### config.mk
export PLATFORM = asap7
export DESIGN_NAME = ucsbece154b_branch_resolve
export DESIGN_NICKNAME = d
export VERILOG_FILES = /design/src/rtl/ucsbece154b_branch_resolve_pkg.sv /design/src/rtl/ucsbece154b_pred_pipe_reg.sv /design/src/rtl/ucsbece154b_branch_resolve.sv
export SDC_FILE = /design/constraint.sdc
export NUM_CORES = 1
export LEC_CHECK = 0
export BUFFER_PORTS_ARGS = -buffer_cell BUFx3_ASAP7_75t_R
export CORE_MARGIN = 1
export CORE_UTILIZATION = 58
export CORNER = BC
export DETAILED_ROUTE_END_ITERATION = 7
export PLACE_DENSITY = 0.84
export SYNTH_ARGS = -nofsm -noshare
export SYNTH_HDL_FRONTEND = slang
export SYNTH_SLANG_ARGS = --single-unit
export TNS_END_PERCENT = 100
### constraint.sdc
# times in ps, capacitances in fF
create_clock -name clk -period 350 [get_ports clk]
set_input_delay 0 -clock clk [delete_from_list [all_inputs] [get_ports clk]]
set_output_delay 0 -clock clk [all_outputs]
set_load 2 [all_outputs]
### src/rtl/ucsbece154b_branch_resolve_pkg.sv
// ucsbece154b_branch_resolve_pkg: opcode defines shared with the branch predictor,
// control-flow classification and statistics constants.
package ucsbece154b_branch_resolve_pkg;

    localparam logic [6:0] OP_BRANCH = 7'b1100011;
    localparam logic [6:0] OP_JAL    = 7'b1101111;
    localparam logic [6:0] OP_JALR   = 7'b1100111;

    localparam logic [31:0] STAT_MAX = 32'hFFFF_FFFF;

    typedef enum logic [1:0] {
        CF_NONE,
        CF_BRANCH,
        CF_JUMP
    } cf_kind_t;

    function automatic cf_kind_t decode_cf(input logic [6:0] op);
        return (op == OP_BRANCH) ? CF_BRANCH :
               (op == OP_JAL || op == OP_JALR) ? CF_JUMP : CF_NONE;
    endfunction

endpackage

### src/rtl/ucsbece154b_pred_pipe_reg.sv
// ucsbece154b_pred_pipe_reg: one prediction pipeline slot (valid + payload).
// Flush wins over stall; a flushed slot also zeroes its payload.
module ucsbece154b_pred_pipe_reg #(
    parameter int W = 70
) (
    input  logic         clk,
    input  logic         reset_i,
    input  logic         stall,
    input  logic         flush,
    input  logic         next_valid,
    input  logic [W-1:0] next_data,
    output logic         valid,
    output logic [W-1:0] data
);

    always_ff @(posedge clk or negedge reset_i) begin
        if (!reset_i) begin
            valid <= 1'b0;
            data  <= '0;
        end else if (flush) begin
            valid <= 1'b0;
            data  <= '0;
        end else if (!stall) begin
            valid <= next_valid;
            data  <= next_data;
        end
    end

endmodule

### src/rtl/ucsbece154b_branch_resolve.sv
// ucsbece154b_branch_resolve: carries fetch predictions to E and resolves them.
// Optional BRANCH_STATS_EN adds saturating branch / mispredict counters.
module ucsbece154b_branch_resolve
    import ucsbece154b_branch_resolve_pkg::*;
#(
    parameter int NUM_BTB_ENTRIES = 8,
    parameter int NUM_GHR_BITS    = 5
) (
    input  logic                               clk,
    input  logic                               reset_i,
    input  logic                               StallD_i,
    input  logic                               FlushD_i,
    input  logic                               FlushE_i,
    input  logic [31:0]                        PCF_i,
    input  logic                               BranchTakenF_i,
    input  logic [31:0]                        BTBtargetF_i,
    input  logic [NUM_GHR_BITS-1:0]            PHTreadaddressF_i,
    input  logic [6:0]                         opE_i,
    input  logic                               BranchCondE_i,
    input  logic [31:0]                        PCTargetE_i,
    output logic                               MispredictE_o,
    output logic [31:0]                        PCRedirectE_o,
    output logic                               BTB_we_o,
    output logic [$clog2(NUM_BTB_ENTRIES)-1:0] BTBwriteaddress_o,
    output logic [31:0]                        BTBwritedata_o,
    output logic [31:0]                        PCE_o,
    output logic                               PHTwe_o,
    output logic                               PHTincrement_o,
    output logic [NUM_GHR_BITS-1:0]            PHTwriteaddress_o,
    output logic                               GHRreset_o
`ifdef BRANCH_STATS_EN
    ,
    output logic [31:0]                        BranchCountE_o,
    output logic [31:0]                        MispredictCountE_o
`endif
);

    localparam int BTB_W  = $clog2(NUM_BTB_ENTRIES);
    localparam int SLOT_W = 32 + 1 + 32 + NUM_GHR_BITS;

    logic              d_valid, e_valid;
    logic [SLOT_W-1:0] d_data, e_data;
    logic [31:0]       pce, pred_target;
    logic              pred_taken, actual_taken;
    logic [NUM_GHR_BITS-1:0] pht_idx;
    cf_kind_t          cf;

    ucsbece154b_pred_pipe_reg #(.W(SLOT_W)) u_fd (
        .clk        (clk),
        .reset_i    (reset_i),
        .stall      (StallD_i),
        .flush      (FlushD_i),
        .next_valid (1'b1),
        .next_data  ({PCF_i, BranchTakenF_i, BTBtargetF_i, PHTreadaddressF_i}),
        .valid      (d_valid),
        .data       (d_data)
    );

    ucsbece154b_pred_pipe_reg #(.W(SLOT_W)) u_de (
        .clk        (clk),
        .reset_i    (reset_i),
        .stall      (1'b0),
        .flush      (FlushE_i),
        .next_valid (d_valid),
        .next_data  (d_data),
        .valid      (e_valid),
        .data       (e_data)
    );

    assign {pce, pred_taken, pred_target, pht_idx} = e_data;

    // Gating actual-taken by valid keeps an empty E slot redirecting to PCE+4.
    always_comb begin
        cf            = decode_cf(opE_i);
        actual_taken  = e_valid && (cf == CF_JUMP || (cf == CF_BRANCH && BranchCondE_i));
        MispredictE_o = e_valid && ((pred_taken != actual_taken) ||
                                    (actual_taken && pred_target != PCTargetE_i));
        PCRedirectE_o = actual_taken ? PCTargetE_i : pce + 32'd4;
    end

    assign PCE_o             = pce;
    assign BTB_we_o          = MispredictE_o && actual_taken && cf != CF_NONE;
    assign BTBwriteaddress_o = pce[BTB_W+1:2];
    assign BTBwritedata_o    = PCTargetE_i;
    assign PHTwe_o           = e_valid && cf == CF_BRANCH;
    assign PHTincrement_o    = actual_taken;
    assign PHTwriteaddress_o = pht_idx;
    assign GHRreset_o        = MispredictE_o;

`ifdef BRANCH_STATS_EN
    always_ff @(posedge clk or negedge reset_i) begin
        if (!reset_i) begin
            BranchCountE_o     <= '0;
            MispredictCountE_o <= '0;
        end else begin
            if (e_valid && cf != CF_NONE && BranchCountE_o != STAT_MAX)
                BranchCountE_o <= BranchCountE_o + 32'd1;
            if (MispredictE_o && MispredictCountE_o != STAT_MAX)
                MispredictCountE_o <= MispredictCountE_o + 32'd1;
        end
    end
`endif

endmodule
==> metrics.md, run 1 <==
| Metric | Value |
|---|---|
| Die area | 245 um^2 |
| TritonCTS buffer count | 17 |
| Crit path max fanout | 21 |
| Max incr delay on CP | 60 ps |
| CP Class | reg -> out |
| Area grow syn2layout | 44.4% |
| GPL Wtd Cong | 0.642 |
| Worst slew margin | 47.5% |
| Crit path max-delay cell type | INVx1 |
| First-pass GRT wire length | 4400 um |
| Antenna Nets Post-Route | 0 |
| RSZ-0062 raised after global routing | no |
| Instance count on the critical path | 8 |
| Share of layout cells above drive strength 1 | 50.7% |
| Pre-Repair DR Iteration Count | 4 |
| Layout Utilization | 85.0% |
| CP Cell Sequence | INVx1 > AND5x1 > BUFx3 > NAND2x1 > INVx1 > AO21x1 > OA21x2 > BUFx3 |
| Total power | 1.36 mW |
| Syn avg cell area | 0.143 um^2 |
| Final Hold Vio Count | 0 |
| TritonCTS clock tree | done |
| Max H-tree Level | 4 |
| Global route total overflow | 0 |
| # fillers | 738 |
| Yosys cell types | 30 |
| Fin Clk Skew | 3.72 ps |
| Number of global-route vias before repair | 8361 |
| Worst-margin pin slew | 168 ps |
| Worst skew pair latency | 62 ps |
| Total number of vias | 9182 |
| Layout Nets | 1450 |
| Largest net degree at the start of global routing | 81 |
| Max_cap viols | 0 |
| Pre-CTS WS | 96.0 ps |
| Fmax | 3100 MHz |
| Final TNS setup | 0 ps |
| Wirelength, routed | 3050 um |
| Startpoint types | register |
| Chip width | 15.7 um |
| Routed wire per std cell | 2.11 um |
| DRC Markers | 0 |
| Fin Hold WS | 2.22 ps |
| IO Port Bufs | 223 |
| Post-synth design cell area | 108 um^2 |
| HPWL Detailed | 1890 um |
| Outcome | finished clean |
| Hold Path Class | in -> reg |
| Setup crit end kind | output pin |
| Power Density | 8710 mW/mm^2 |
| Root Driver | BUFx4 |
| All-Layer GR Usage | 14.4% |
| Rows | 50 |
| Final setup fails | 0 |
| WP data arrival | 322 ps |
| CTS resizes | 0 |
| Worst path top cell family by delay | buffers and inverters |
| # diodes | 0 |
| I/O pins | 224 |
| Synth Warn # | 1 |
| Max clock buf depth | 2 |
| Fin. max-slew vios | 0 |
| Initial drt markers | 223 |
| Period utilization | 92.1% |
| Peak VDD IR | 4570 uV |
| Die Height | 15.7 um |
| Number of vias per cell | 6.35 |
| Clock-pin slew of the registers on the worst-case setup and hold paths | 12 ps |
| Clk sinks | 142 |
| R2R depth | 5 |
| Hold Path Cell Cnt | 6 |
| Core region area | 184 um^2 |
| Synth Instances | 758 |
| Flops & latches, synth | 142 |
| Static leakage | 80.2 nW |
| Seq/Total Area, Yosys | 49.8% |
| Worst setup slack after layout | 27.5 ps |
| CP Data Required Time | 350 ps |
| CP Buf/Inv Count | 4 |
| Period minus WS final | 322 ps |
| Starting Density | 58.8% |
## placed cells by master, fill, tap and decap left out, types with 2 or more instances in the layout
cell type / instances
INVx1: 46
OAI21x1: 9
XNOR2x1: 2
BUFx6f: 3
AO21x1: 99
BUFx3: 228
AOI21x1: 2
OA211x2: 2
BUFx10: 16
INVx5: 3
BUFx2: 299
OR2x2: 4
AND3x1: 20
DFFASRHQNx1: 142
OR4x1: 10
AO22x1: 6
TIEHIx1: 142
AO32x1: 4
OR3x1: 10
BUFx8: 3
AND2x2: 76
NOR2x1: 147
NAND2x1: 6
INVx4: 2
OR5x1: 10
XNOR2x2: 25
OR3x2: 2
INVx3: 4
OA21x2: 10
OAI22x1: 6
## where the power goes
part | total (mW) | switching, mW | internal, mW | leakage (nW)
Clock | 0.594 | 0.250 | 0.344 | 4.46
Combinational | 0.323 | 0.143 | 0.180 | 60.9
Sequential | 0.443 | 0.0257 | 0.417 | 14.9
## per-stage QoR
step / instance area [um^2] / std cells
after CTS: 151 / 1378
after global placement: 129 / 1117
after detailed placement: 130 / 1118
final: 156 / 1446
after global routing: 156 / 1446
after floorplan: 114 / 899
## final cells by class
type | instances | area [um^2] | share of cell area, %
Tie cell | 142 | 6.21 | 3.98
Sequential cell | 142 | 53.8 | 34.5
Tap cell | 100 | 2.92 | 1.87
Timing Repair Buffer | 530 | 42.4 | 27.2
Multi-Input combinational cell | 455 | 43.8 | 28.0
Inverter | 47 | 2.08 | 1.34
Clock inverter | 8 | 0.700 | 0.448
Clock buffer | 22 | 4.20 | 2.69
## timing repair
action | in CTS | in global routing
hold endpoints to repair | 188 | 125
setup buffers | 0 | 0
hold buffers | 230 | 68
## final timing paths
check | start | to | slack, ps
max in group asynchronous | reset_i | u_fd.data[58] | 281
worst min register to register | u_fd.data[53] | u_de.data[53] | 40
worst max register to register | u_fd.data[67] | u_fd.data[67] | 216
worst max-delay path | u_de.valid | PCRedirectE_o[16] | 28
worst min-delay path | FlushE_i | u_de.data[68] | 2
min in group asynchronous | reset_i | u_fd.data[16] | 3
## routing by layer
| metal | wire length (um) | track usage, % |
|---|---|---|
| M7 | 0 | 0 |
| M4 | 417 | 5.33 |
| M2 | 912 | 30.7 |
| M5 | 141 | 4.64 |
| M3 | 1580 | 30.1 |
| M6 | 0 | 0 |
## state kept, by name, summed over array words and instances, names as in the netlist
signal and flops:
u_de.valid 1, u_de.data 70, u_fd.data 70, u_fd.valid 1
## synth_stat cells
cell type | number | area, um^2
OR3x1 | 10 | 0.875
AND2x2 | 76 | 6.65
XNOR2x1 | 2 | 0.350
DFFASRHQNx1 | 142 | 53.8
OR2x2 | 4 | 0.350
AO22x1 | 6 | 0.787
AO32x1 | 4 | 0.467
OR5x1 | 10 | 1.17
AO21x2 | 1 | 0.102
NOR3x1 | 1 | 0.160
BUFx3 | 1 | 0.0875
XOR2x2 | 1 | 0.160
OAI21x1 | 9 | 1.05
NAND2x1 | 6 | 0.525
NOR2x1 | 147 | 12.9
AOI21x1 | 2 | 0.233
OAI22x1 | 6 | 0.875
AND3x1 | 20 | 1.75
AND5x1 | 1 | 0.117
BUFx2 | 110 | 8.02
OA211x2 | 2 | 0.233
XNOR2x2 | 25 | 4.01
OR4x1 | 10 | 1.02
OR3x2 | 2 | 0.204
OA21x2 | 10 | 1.02
AO21x1 | 99 | 8.66
BUFx6f | 2 | 0.292
TIEHIx1 | 1 | 0.0437
AO221x1 | 1 | 0.146
INVx1 | 47 | 2.06
## worst reg2reg max path, stage delays in order, from the launching register on
cell and delay (ps):
DFFASRHQNx1 48, NOR2x1 14, AO21x1 19, BUFx2 15, AND2x2 14, BUFx2 13
## logic make-up (layout without fill, tap and decap cells)
| family | Yosys count | after routing | synth area share [%] |
|---|---|---|---|
| xor gates and xnor gates | 28 | 28 | 4.18 |
| AOI/OAI and AO/OA | 140 | 140 | 12.6 |
| other | 1 | 142 | 0.0405 |
| buffers and inverters | 160 | 607 | 9.67 |
| and+or+nand+nor | 287 | 287 | 23.8 |
| DFF | 142 | 142 | 49.8 |
Note: power is estimated with default switching activity, not from simulation.
==> run 2, diff against run 1 <==
Settings changed: ABC_CLOCK_PERIOD_IN_PS set to 320, CORE_UTILIZATION 58 to 54, PLACE_DENSITY 0.84 to 0.79.
Clock period 350 ps to 320 ps, I/O delays scaled along.
==> metrics.md, run 2 (synthesis results as in run 1) <==
| Metric | Value |
|---|---|
| Wirelength, routed | 2940 um |
| DRC Markers | 0 |
| Layout Utilization | 79.1% |
| Most frequent cells in the layout | BUFx2 (299), BUFx3 (227), NOR2x1 (147), DFFASRHQNx1 (142), TIEHIx1 (142) |
| Fin. max-slew vios | 84 |
| Pre-Repair DR Iteration Count | 4 |
| HPWL Detailed | 1890 um |
| Worst skew pair latency | 62 ps |
| Commonest non-fill, non-tap cell in the layout | BUFx2 |
| Worst-margin pin slew | 373 ps |
| TritonCTS buffer count | 17 |
| Hold Buf Count CTS | 232 |
| Startpoint types | register |
| CP Buf/Inv Count | 1 |
| Antenna Nets Post-Route | 0 |
| Worst path top cell family by delay | simple AND/OR/NAND/NOR gates |
| Cell count after placement | 1121 |
| Non-Filler Instances | 1452 |
| Max_cap viols | 0 |
| Total power | 1.47 mW |
| Hold Path Class | in -> reg |
| Die Height | 16.1 um |
| GPL Wtd Cong | 0.604 |
| Initial drt markers | 167 |
| Peak VDD IR | 4160 uV |
| Power Density | 9430 mW/mm^2 |
| Largest net degree at the start of global routing | 134 |
| Layout Nets | 1450 |
| IO Port Bufs | 223 |
| Failing checks | slew limit |
| Root Driver | BUFx4 |
| I/O pins | 224 |
| Clk sinks | 142 |
| Reg2Reg Setup Slack | 191 ps |
| Area grow syn2layout | 44.7% |
| CP Class | reg -> out |
| Number of global-route vias before repair | 8262 |
| RSZ-0062 raised after global routing | no |
| Crit path max-delay cell type | OR5x1 |
| WP data arrival | 310 ps |
| Max clock buf depth | 2 |
| Chip width | 16.1 um |
| Total number of vias | 9185 |
| Final Hold Vio Count | 0 |
| Max H-tree Level | 4 |
| CP Cell Sequence | OR5x1 > OR3x2 > OR3x1 > OA21x2 > AO32x1 > BUFx3 |
| Outcome | finished with violations |
| First-pass GRT wire length | 4350 um |
| Setup crit end kind | output pin |
| Routed wire per std cell | 2.02 um |
| Starting Density | 54.6% |
| Worst slew margin | -16.4% |
| Die area | 261 um^2 |
| Number of vias per cell | 6.33 |
| Period utilization | 97.0% |
| Global route total overflow | 0 |
| Fin Hold WS | 2.34 ps |
| Max incr delay on CP | 52 ps |
| Share of layout cells above drive strength 1 | 50.7% |
| Final TNS setup | 0 ps |
| # diodes | 0 |
| Crit path max fanout | 12 |
| Static leakage | 79.9 nW |
| Period minus WS final | 310 ps |
| CTS resizes | 0 |
| Clock-pin slew of the registers on the worst-case setup and hold paths | 13 ps |
| Top flop regs | u_de.data x70, u_fd.data x70 |
| All-Layer GR Usage | 13.3% |
| Post-CTS Repair Setup Buffers | 0 |
| CP Data Required Time | 320 ps |
| Fmax | 3220 MHz |
| Rows | 52 |
| Fin Clk Skew | 4.29 ps |
| TritonCTS clock tree | done |
| Core region area | 198 um^2 |
| Final setup fails | 0 |
run 2: through the flow:
step / cell area [um^2] / setup slack, ps
5_1_grt: 156 / 0.108
2_1_floorplan: 114 / 105
3_5_place_dp: 129 / 79.2
3_3_place_gp: 129 / 81.6
4_1_cts: 152 / 12.6
6_report: 156 / 9.70
run 2: path summary, 6_finish.rpt:
| check | from | endpoint | cells past startpoint |
|---|---|---|---|
| worst min-delay path | FlushE_i | u_de.data[57] | 5 |
| max in group asynchronous | reset_i | u_de.data[23] | 7 |
| worst min register to register | u_fd.data[10] | u_de.data[10] | 1 |
| worst max-delay path | u_de.data[40] | PCRedirectE_o[28] | 6 |
| min in group asynchronous | reset_i | u_fd.data[44] | 7 |
| worst max register to register | u_fd.data[6] | u_fd.data[6] | 5 |
run 2: worst reg2reg max path: cells and delay by family (launching register included):
family / cells / stage delay (ps)
buffers and inverters: 2 / 27
DFF: 1 / 48
and+or+nand+nor: 2 / 27
AOI/OAI and AO/OA: 1 / 15
run 2: layout make-up:
class / count / area (um^2)
Tap cell: 104 / 3.03
Timing Repair Buffer: 530 / 42.2
Tie cell: 142 / 6.21
Sequential cell: 142 / 53.8
Fill cell: 880 / 41.4
Clock inverter: 14 / 1.74
Inverter: 47 / 2.08
Clock buffer: 18 / 3.54
Multi-Input combinational cell: 455 / 43.8
run 2: power by group:
| part | switching (mW) | internal, mW | total (mW) |
|---|---|---|---|
| sequential | 0.0278 | 0.457 | 0.484 |
| clock | 0.303 | 0.338 | 0.641 |
| combinational | 0.154 | 0.196 | 0.350 |
| total | 0.484 | 0.990 | 1.47 |
run 2: routing by layer:
layer | share of wire [%] | GRT usage [%] | wire length [um] | up-vias
M7 | 0 | 0 | 0 | -
M1 | - | - | - | 3384
M6 | 0 | 0 | 0 | 0
M3 | 51 | 27.4 | 1500 | 759
M5 | 3.5 | 3.79 | 102 | 0
M4 | 14 | 5.40 | 400 | 124
M2 | 32 | 28.5 | 935 | 4918
==> run 3, diff against run 2 <==
Settings changed: BUFFER_PORTS_ARGS -buffer_cell BUFx3_ASAP7_75t_R to unset, CORE_UTILIZATION 54 to 60, DONT_BUFFER_PORTS set to 1, PLACE_DENSITY 0.79 to 0.75.
==> metrics.md, run 3 (synthesis results as in run 1) <==
| Metric | Value |
|---|---|
| Wirelength, routed | 2950 um |
| Worst slew margin | 2.81% |
| Routed wire per std cell | 2.28 um |
| Commonest non-fill, non-tap cell in the layout | BUFx2 |
| GPL Wtd Cong | 0.604 |
| Setup crit end kind | output pin |
| Peak VDD IR | 4070 uV |
| Post-CTS Repair Setup Buffers | 0 |
| Clock-pin slew of the registers on the worst-case setup and hold paths | 12 ps |
| Chip width | 15.4 um |
| IO Port Bufs | 0 |
| Failing checks | hold timing |
| Worst skew pair latency | 63 ps |
| Die Height | 15.4 um |
| CP Data Required Time | 320 ps |
| Outcome | finished with violations |
| Register area | 53.8 um^2 |
| I/O pins | 224 |
| Period utilization | 93.6% |
| Area of the multi-input gates | 43.8 um^2 |
| Startpoint types | register |
| Final TNS setup | 0 ps |
| Final setup fails | 0 |
| CP Class | reg -> out |
| DRT M2 WL | 898 um |
| Total power | 1.43 mW |
| Area grow syn2layout | 31.2% |
| Power Density | 10100 mW/mm^2 |
| Clk sinks | 142 |
| All-Layer GR Usage | 12.9% |
| Pre-Repair DR Iteration Count | 4 |
| HPWL Detailed | 1750 um |
| DRC Markers | 0 |
| Share of layout cells above drive strength 1 | 44.4% |
| Number of global-route vias before repair | 7132 |
| Period minus WS final | 300 ps |
| Max H-tree Level | 4 |
| TritonCTS clock tree | done |
| Total number of vias | 8781 |
| RSZ-0062 raised after global routing | no |
| Hold Path Class | in -> async |
| Fin. max-slew vios | 0 |
| Largest net degree at the start of global routing | 143 |
| WP data arrival | 300 ps |
| Core region area | 177 um^2 |
| # diodes | 0 |
| Cell count after placement | 892 |
| Initial drt markers | 230 |
| Most frequent cells in the layout | BUFx2 (367), NOR2x1 (147), DFFASRHQNx1 (142), TIEHIx1 (142), AO21x1 (99) |
| Wire length on M4 | 444 um |
| Die area | 238 um^2 |
| First-pass GRT wire length | 3840 um |
| Crit path max fanout | 12 |
| # fillers | 666 |
| M3 WL | 1490 um |
| Final Hold Vio Count | 2 |
| Number of vias per cell | 6.80 |
| Top flop regs | u_de.data x70, u_fd.data x70 |
| Fin Hold WS | -5.92 ps |
| Fin Clk Skew | 4.62 ps |
| Fmax | 3340 MHz |
| Starting Density | 61.0% |
| Non-Filler Instances | 1292 |
| Rows | 49 |
| Antenna Nets Post-Route | 0 |
| Global route total overflow | 0 |
| Hold Buf Count CTS | 186 |
| Max clock buf depth | 2 |
| Worst-margin pin slew | 311 ps |
| Max_cap viols | 0 |
| Root Driver | BUFx4 |
| Layout Utilization | 80.1% |
| Layout Nets | 1297 |
| TritonCTS buffer count | 17 |
| Static leakage | 66.9 nW |
-- run 3: cell count changes in the layout (fill, tap and decap cells not counted), sizes merged --
cell     change
INV          -4
CKINVDC      -2
BUF        -148
-- run 3: stage by stage --
stage / setup slack, ps / area (um^2) / hold slack, ps
after CTS: 22.8 / 129 / -49.4
after detailed placement: 88.8 / 110 / -8.95
after global placement: 90.4 / 110 / -8.98
after global routing: 12.8 / 142 / -6.96
final: 20.5 / 142 / -5.92
after floorplan: 105 / 114 / -16.9
-- run 3: worst paths after layout --
| check | startpoint | depth (start not counted) | endpoint | slack (ps) |
|---|---|---|---|---|
| max reg2reg | u_fd.data[0] | 5 | u_fd.data[0] | 186 |
| max in group asynchronous | reset_i | 5 | u_de.data[55] | 227 |
| min in group clk | PCTargetE_i[4] | 0 | BTBwritedata_o[4] | 0.05 |
| min | reset_i | 5 | u_fd.data[21] | -6 |
| min reg2reg | u_fd.data[31] | 1 | u_de.data[31] | 40 |
| max | u_de.data[40] | 5 | PCRedirectE_o[28] | 20 |
-- run 3: area by class of cell --
type,instances,area share (%)
clock buffer,23,3.09
clock inverter,8,0.462
inverter,47,1.47
multi-input combinational,455,30.9
sequential,142,37.9
tap,98,2.01
tie,142,4.38
timing repair buffer,377,19.8
-- run 3: worst max-delay path: stages, from the launching register on --
cell and delay (ps):
DFFASRHQNx1 52, OR5x1 52, OR3x2 46, OR3x1 35, OA21x2 21, AO32x1 27
-- run 3: where the power goes --
| group | total [mW] | internal (mW) | switching (mW) |
|---|---|---|---|
| Combinational | 0.284 | 0.153 | 0.131 |
| Clock | 0.665 | 0.393 | 0.272 |
| Sequential | 0.485 | 0.457 | 0.0285 |
| Total | 1.43 | 1.00 | 0.432 |
-- run 3: routing by layer --
metal,vias up,global-route usage [%],part of all wire (%)
M7,-,0,0
M6,0,0,0
M5,4,4.34,4.0
M4,143,7.60,15
M3,840,25.3,50
M2,4717,26.4,30
M1,3077,-,-
